## config.mk

```make
export PLATFORM = ihp-sg13g2
export DESIGN_NAME = cpu_boot_ctrl
export DESIGN_NICKNAME = d
export VERILOG_FILES = /design/src/rtl/cpu_boot_pkg.sv /design/src/rtl/cpu_boot_assembler.sv /design/src/rtl/cpu_boot_ctrl.sv
export SDC_FILE = /design/constraint.sdc
export NUM_CORES = 1
export LEC_CHECK = 0
export CAP_MARGIN = 15
export CORE_UTILIZATION = 57
export CTS_CLUSTER_DIAMETER = 80
export DETAILED_ROUTE_END_ITERATION = 10
export DONT_BUFFER_PORTS = 1
export PLACE_DENSITY = 0.83
export RECOVER_POWER = 50
export SYNTH_ARGS = -nofsm -noshare
export SYNTH_HDL_FRONTEND = slang
export SYNTH_SLANG_ARGS = --single-unit
```

## constraint.sdc

```tcl
create_clock -name i_clk -period 1.2 [get_ports i_clk]
set_input_delay 0 -clock i_clk [delete_from_list [all_inputs] [get_ports i_clk]]
set_output_delay 0 -clock i_clk [all_outputs]
set_load 0.05 [all_outputs]
```

## src/rtl/cpu_boot_pkg.sv

```systemverilog
// Shared types for the FRANK6000 boot/run controller: state encoding and data widths.
// STEP reuses the HALT debug code, with bit 3 as the step sub-flag.
package cpu_boot_pkg;

    localparam int BYTE_W = 8;
    localparam int WORD_W = 16;

    typedef enum logic [3:0] {
        ST_IDLE = 4'd0,
        ST_LEN  = 4'd1,
        ST_HI   = 4'd2,
        ST_LO   = 4'd3,
        ST_WR   = 4'd4,
        ST_RST  = 4'd5,
        ST_HALT = 4'd6,
        ST_RUN  = 4'd7,
        ST_STEP = 4'b1110
    } state_e;

    function automatic logic core_released(input state_e s);
        return (s == ST_HALT) || (s == ST_STEP) || (s == ST_RUN);
    endfunction

endpackage

```

## src/rtl/cpu_boot_assembler.sv

```systemverilog
// Byte-to-word packer: owns the byte handshake and the high/low byte registers.
// The controlling FSM tells it which byte of the stream it is currently accepting.
module cpu_boot_assembler
    import cpu_boot_pkg::*;
(
    input  logic              clk,
    input  logic              rst_n,
    input  logic              accept,
    input  logic              take_hi,
    input  logic              take_lo,
    input  logic [BYTE_W-1:0] data_byte,
    input  logic              byte_valid,
    output logic              byte_ready,
    output logic              xfer,
    output logic [WORD_W-1:0] word
);

    logic [BYTE_W-1:0] hi_q;
    logic [BYTE_W-1:0] lo_q;

    assign byte_ready = accept;
    assign xfer       = accept & byte_valid;
    assign word       = {hi_q, lo_q};

    // NOTE: the byte registers are reset (unlike a RAM) because the write-data
    // output they drive must read as zero while the block is held in reset.
    always_ff @(posedge clk or negedge rst_n) begin
        if (!rst_n) begin
            hi_q <= '0;
            lo_q <= '0;
        end else begin
            if (take_hi && byte_valid) hi_q <= data_byte;
            if (take_lo && byte_valid) lo_q <= data_byte;
        end
    end

endmodule

```

## src/rtl/cpu_boot_ctrl.sv

```systemverilog
// Boot and run controller: loads a length-prefixed byte stream into instruction
// memory, releases the core from reset, then gates its clock-enable (run/halt/step).
module cpu_boot_ctrl
    import cpu_boot_pkg::*;
#(
    parameter int ADDR_WIDTH = 8
) (
    input  logic                  i_clk,
    input  logic                  i_rst_n,
    input  logic                  i_load,
    input  logic [BYTE_W-1:0]     i_byte,
    input  logic                  i_byte_valid,
    output logic                  o_byte_ready,
    input  logic                  i_run,
    input  logic                  i_step,
    output logic [ADDR_WIDTH-1:0] o_imem_addr,
    output logic [WORD_W-1:0]     o_imem_data,
    output logic                  o_imem_we,
    output logic                  o_cpu_rst,
    output logic                  o_cpu_en,
    output logic                  o_loaded,
    output logic [2:0]            o_state
);

    state_e                state;
    logic [ADDR_WIDTH-1:0] addr;
    logic [ADDR_WIDTH-1:0] last_addr;
    logic [ADDR_WIDTH-1:0] len_last;
    logic                  loaded;
    logic                  rst_cnt;
    logic                  accept;
    logic                  xfer;
    logic [WORD_W-1:0]     word;

    // A length byte of zero stands for a full 2**ADDR_WIDTH-word image.
    assign len_last = (i_byte == '0) ? '1 : ADDR_WIDTH'(i_byte - BYTE_W'(1));
    assign accept   = (state == ST_LEN) || (state == ST_HI) || (state == ST_LO);

    cpu_boot_assembler u_assembler (
        .clk        (i_clk),
        .rst_n      (i_rst_n),
        .accept     (accept),
        .take_hi    (state == ST_HI),
        .take_lo    (state == ST_LO),
        .data_byte  (i_byte),
        .byte_valid (i_byte_valid),
        .byte_ready (o_byte_ready),
        .xfer       (xfer),
        .word       (word)
    );

    // NOTE: every register here is assigned with <= so all of them update from
    // the same pre-edge values, regardless of statement order.
    always_ff @(posedge i_clk or negedge i_rst_n) begin
        if (!i_rst_n) begin
            state     <= ST_IDLE;
            addr      <= '0;
            last_addr <= '0;
            loaded    <= 1'b0;
            rst_cnt   <= 1'b0;
        end else if (i_load) begin
            // Abort from anywhere; a write showing in WR this cycle still lands.
            state  <= ST_LEN;
            loaded <= 1'b0;
        end else begin
            case (state)
                ST_IDLE: ;
                ST_LEN: if (xfer) begin
                    last_addr <= len_last;
                    addr      <= '0;
                    loaded    <= 1'b0;
                    state     <= ST_HI;
                end
                ST_HI: if (xfer) state <= ST_LO;
                ST_LO: if (xfer) state <= ST_WR;
                ST_WR: begin
                    if (addr == last_addr) begin
                        loaded  <= 1'b1;
                        rst_cnt <= 1'b0;
                        state   <= ST_RST;
                    end else begin
                        addr  <= addr + ADDR_WIDTH'(1);
                        state <= ST_HI;
                    end
                end
                ST_RST: begin
                    if (rst_cnt) state <= ST_HALT;
                    rst_cnt <= 1'b1;
                end
                ST_HALT: begin
                    if (i_run)       state <= ST_RUN;
                    else if (i_step) state <= ST_STEP;
                end
                ST_STEP: state <= ST_HALT;
                ST_RUN:  if (!i_run) state <= ST_HALT;
                default: state <= ST_IDLE;
            endcase
        end
    end

    assign o_imem_addr = addr;
    assign o_imem_data = word;
    assign o_imem_we   = (state == ST_WR);
    assign o_cpu_rst   = !core_released(state);
    assign o_cpu_en    = (state == ST_RUN) || (state == ST_STEP);
    assign o_loaded    = loaded;
    assign o_state     = state[2:0];

endmodule
```

Word level (Yosys, flattened, before mapping):

Index checks and enable logic that the tools add are counted.

* add/subtract/negate cells: 2
* equal/unequal tests: 20
* muxes and demuxes: 20
* bitwise gates (word level): 2
* reductions and logical operators: 18

Operator list (number)
* $pmux 4 s9: 1
* $mux 4: 8
* $mux 8: 3
* $eq 4x3->1 const B: 4
* $pmux 8 s2: 1
* $ne 3x3->1 const B: 4
* $reduce_and 3->1: 3
* $add 8x1->8 const B: 1
* $eq 4x2->1 const B: 2
* $eq 8x8->1: 1
* $logic_not 8->1: 1
* $sub 8x1->8 const B: 1
* $reduce_and 7->1: 1
* $ne 3x2->1 const B: 2
* $logic_or 1x1->1: 5
* $eq 4x1->1 const B: 1
* $eq 4x4->1 const B: 1
* $logic_not 4->1: 1
* $mux 1: 4
* $ne 2x1->1 const B: 2
* $ne 2x2->1 const B: 2
* $ne 4x4->1 const B: 1
* $pmux 1 s2: 2
* $reduce_and 4->1: 1
* other kinds (7): 9

* register bits: 38
* output and inout port bits: 32

Depth between registers and ports, before layout:

* depth in word-level cells: 7
* depth in mapped cells: 8
* depth with buffers taken out: 6

By module:

From an unflattened synthesis, not the netlist that was laid out.

* cells, all modules: 204
* area, all modules: 3654.0 µm²

Modules (own cells, without submodules)
* cpu_boot_ctrl: instances 1, cells an instance 168, area an instance 2541.8 µm², seq. area each 1077.8 µm²
* cpu_boot_assembler: instances 1, cells an instance 36, area an instance 1112.2 µm², seq. area each 783.8 µm²

Least setup slack after synthesis:

OpenSTA, ideal clock, no wires.

* kind: reg2reg
* start: reg addr[5], in the netlist o_imem_addr[5]
* end: reg rst_cnt
* library setup time: 0.119 ns
* data arrival time: 1.203 ns
* data required time: 1.081 ns
* setup slack: -0.122 ns
* cell stages (with the launch flop): 7
* path buffers: 1
* path through: dfrbpq_1 xnor2_1 nand4_1 or2_1 buf_4 or4_1 a21o_1

* longest elaborated chain between the ends: 3

Ends and longest elaborated chain
* start: declaration: line cpu_boot_ctrl.sv:26 `logic [ADDR_WIDTH-1:0] addr;`
* start signal: assignment: line cpu_boot_ctrl.sv:82 `addr <= addr + ADDR_WIDTH'(1);`
* $eq 8x8->1: line cpu_boot_ctrl.sv:77 `if (addr == last_addr) begin`
* $ne 2x1->1 (no line)
* $reduce_and 3->1 (no line)
* end signal: assignment: line cpu_boot_ctrl.sv:60 `rst_cnt <= 1'b0;`
* end signal: assignment: line cpu_boot_ctrl.sv:79 `rst_cnt <= 1'b0;`
* end signal: assignment: line cpu_boot_ctrl.sv:88 `rst_cnt <= 1'b1;`
* end: declaration: line cpu_boot_ctrl.sv:30 `logic rst_cnt;`

Every way passes these cells.
A chain may end at the register's enable or synchronous reset.

Worst setup path after layout:

* start: reg state[2]
* end: reg state[2]

* longest elaborated chain between the ends: 6
* elaborated cells between the ends (all ways): 22
* classes of those cells: eq/ne (15); mux (2); bitwise (1); reduce/logical (4)

Ends and longest elaborated chain
* start: declaration: line cpu_boot_ctrl.sv:25 `state_e state;`
* start signal: assignment: line cpu_boot_ctrl.sv:56 `state <= ST_IDLE;`
* start signal: assignment: line cpu_boot_ctrl.sv:63 `state <= ST_LEN;`
* start signal: assignment: line cpu_boot_ctrl.sv:72 `state <= ST_HI;`
* $eq 4x1->1 or $eq 4x2->1 (tied branches): line cpu_boot_ctrl.sv:37, cpu_boot_ctrl.sv:66
* $logic_or 1x1->1 (2 in a row): line cpu_boot_ctrl.sv:37 `assign accept = (state == ST_LEN) || (state == ST_HI) || (state == ST_LO);`
* $and 1x1->1: line cpu_boot_assembler.sv:22 `assign xfer = accept & byte_valid;`
* $ne 3x3->1 (no line) or $ne 3x2->1 (tied branches)
* $reduce_and 7->1 (no line)

Several ways; a longest one is shown, not always the timed one.

==> impl_metrics.py <==
metrics = {
    "run": {
        "drv_cap": 0,
    },
    "finish": {
        "fin_area_sq_um": 4360,
        "final_common_cell": "buf_1",
        "area_growth_pct": 16.0,
        "nets": 281,
        "insertedDiodeCount": 0,
        "fillers": 313,
        "layout_common_cells": "buf_1 (37), dfrbpq_1 (29), o21ai_1 (22)",
        "post_route_cells_drive_above_1_share": 0.132,
        "final-seq-area_sq_um": 1880,
        "multiInputGateArea_sq_um": 1690,
    },
    "cts": {
        "clk_pin_slew_ns": 0.05,
        "htree_levels": 3,
        "tritoncts": "done",
        "clkSinkCount": 38,
        "clock_path_buffers": 2,
        "clock_latency_ns": 0.23,
        "cts_buffers": 9,
        "cts-root-buf": "buf_4",
    },
    "yosys": {
        "synth-main-ff-cell": "dfrbpq_1",
        "ys_seq_elements": 38,
        "synth_top_area_share": 0.495,
        "avgSynthCellArea_sq_um": 17.6,
        "ys_warn_count": 1,
        "synthCells": 213,
        "yosysSeqAreaShare": 0.495,
        "ys_types": 31,
        "synth_area_leaders": "dfrbpq_1 (50%), mux2_1 (8.2%), o21ai_1 (5.3%), xnor2_1 (4.6%), nand2_1 (4.1%)",
        "syn_area_sq_um": 3760,
        "yosysTopAreaCell": "dfrbpq_1",
        "syn-num-nets": 227,
    },
    "pwr": {
        "pwr-share-seq": 0.598,
        "p_leak_nw": 154,
        "power.density_nw_per_um2": 1230,
        "power_mw": 5.37,
        "max-vdd-ir-drop_v": 0.00912,
        "swShare": 0.361,
        "switchingPower_mw": 1.94,
        "p_clk_frac": 0.118,
        "comb_power_share": 0.283,
        "internal_power_mw": 3.43,
    },
    "timing": {
        "worstMarginPinSlew_ns": 0.294,
        "hold-worst-slack_ns": 0.0216,
        "setup_violations": 0,
        "drv_fanout": 0,
        "fmax_mhz": 875,
        "drv_slew": 0,
        "clock_skew_ns": 0.0112,
        "hold_viol_final": 0,
        "relSlewSlack": 0.883,
        "layout_setup_ws_ns": 0.0573,
        "period_minus_slack_ns": 1.14,
        "period_share": 0.952,
    },
    "worst_setup_path": {
        "cp-start-kind": "flop",
        "crit_slowest_cell": "dfrbpq_2",
        "end_kind": "flop",
        "crit_chain": "buf_2, inv_1, nor4_1, a22oi_1, and3_1, a221oi_1",
        "cp_top_family": "compound AO/OA/AOI/OAI gates",
        "path_class": "reg -> reg",
        "worstPathMaxFanout": 5,
        "worstPathRequired_ns": 1.29,
        "max_stage_delay_ns": 0.21,
        "crit_buf_inv": 2,
        "arrival_ns": 1.23,
    },
    "route": {
        "route.vias.total": 1742,
        "antenna_left": 0,
        "totalWireLength_mm": 7.38,
        "drc_errors": 0,
        "vias_per_cell": 6.40,
        "dr.pass1.iters": 4,
        "drtIter0Drc": 86,
        "routedWlPerCell_um": 27.1,
    },
    "placed_design": {
        "placed_area_sq_um": 3830,
        "dp_hpwl_mm": 4.97,
        "place.gp.congestion": 0.503,
        "place_ws_ns": 0.0671,
        "io_buffer_count": 0,
    },
    "die": {
        "die_x_um": 116,
        "pin_count": 46,
        "nWellTaps": 0,
        "num_rows": 21,
        "start_util": 0.587,
        "die-area_sq_um": 13500,
        "dieHeight_um": 116,
        "core_area_sq_um": 6400,
    },
    "grt": {
        "grt_pass1_wl_mm": 11.1,
        "gr-total-overflow": 0,
        "grt_max_degree": 39,
        "antenna_found_initial": 0,
        "grtUsageTotal": 0.0730,
        "grt_pass1_vias": 1754,
    },
    "hold_path": {
        "hold_class": "in -> reg",
    },
    "run_status": {
        "status": "finished, final reports clean",
    },
}
-- worst register-to-register path, stage delays in order (launching register included) --
cell and delay (ns):
dfrbpq_2 0.21, buf_2 0.11, inv_1 0.07, nor4_1 0.17, a22oi_1 0.20, and3_1 0.13, a221oi_1 0.12
-- kinds of logic after synthesis --
kind of cell / count (synthesis) / synth area share
AO/OA/AOI/OAI: 46 / 0.120
XOR/XNOR: 14 / 0.0541
buffers and inverters: 23 / 0.0618
flip-flops: 38 / 0.495
multiplexers: 17 / 0.0821
AND/OR/NAND/NOR: 75 / 0.186
-- flip-flops by register name, indices dropped and copies added (netlist names) --
name and flops:
rst_cnt 1, state 4, o_imem_addr 8, o_loaded 1, last_addr 8, u_assembler.hi_q 8
u_assembler.lo_q 8
-- cells in the mapped netlist, types with 3 or more instances --
cell / n
a21o_1: 3
a21oi_1: 12
a22oi_1: 7
buf_1: 5
buf_8: 4
dfrbpq_1: 38
inv_1: 10
mux2_1: 17
nand2_1: 21
nand3_1: 6
nand4_1: 5
nor2_1: 5
nor2b_1: 6
nor3_1: 8
nor4_1: 6
o21ai_1: 22
or3_1: 3
or4_1: 3
xnor2_1: 12
-- per-layer routing --
layer	vias up	global-route usage	wire length, um
Metal4	0	0	216
Metal1	898	-	-
Metal2	799	0.181	3690
Metal5	-	0	0
Metal3	45	0.119	3470
-- stage by stage --
stage | cells | util | setup TNS [ns]
after floorplan | 213 | - | -0.00278
after global placement | 232 | 0.599 | 0
after detailed placement | 232 | 0.599 | 0
after CTS | 261 | 0.660 | 0
after global routing | 272 | 0.681 | -0.0122
final | 272 | 0.681 | 0
-- power groups by stage --
stage               combinational (mW)  sequential, mW  clock [mW]
floorplan                        0.956            3.34           0
global placement                  1.37            3.23           0
detailed placement                1.41            3.24           0
CTS                               1.46            3.23       0.638
global route                      1.66            3.28       0.706
finish                            1.52            3.21       0.634
-- area by class of cell --
type,count,area share
sequential,38,0.431
clock buffer,14,0.0383
timing repair buffer,56,0.128
inverter,10,0.0129
clock inverter,2,0.00250
multi-input combinational,152,0.388
-- path summary, 6_finish.rpt --
kind	cells after the start	slack [ns]	startpoint	endpoint
worst min register to register	2	0.30	last_addr[3]$_DFFE_PN0P_	last_addr[3]$_DFFE_PN0P_
worst min-delay path	3	0.02	i_byte[0]	last_addr[2]$_DFFE_PN0P_
max in group asynchronous	4	0.09	i_rst_n	u_assembler.hi_q[0]$_DFFE_PN0P_
worst max register to register	6	0.06	state[2]$_DFFE_PN0P_	state[2]$_DFFE_PN0P_
min in group asynchronous	2	0.50	i_rst_n	state[2]$_DFFE_PN0P_
worst max-delay path	6	0.06	state[2]$_DFFE_PN0P_	state[2]$_DFFE_PN0P_
-- what timing repair did --
| item | 4_1_cts | 5_1_grt |
|---|---|---|
| pin swaps | 0 | 6 |
| endpoints found under the hold margin | 69 | 1 |
| setup endpoints to repair | 2 | 16 |
| gates resized for setup | 1 | 12 |
| hold buffers | 13 | 1 |
| setup buffers | 0 | 4 |
No activity file was read; power rests on OpenSTA's default activity.
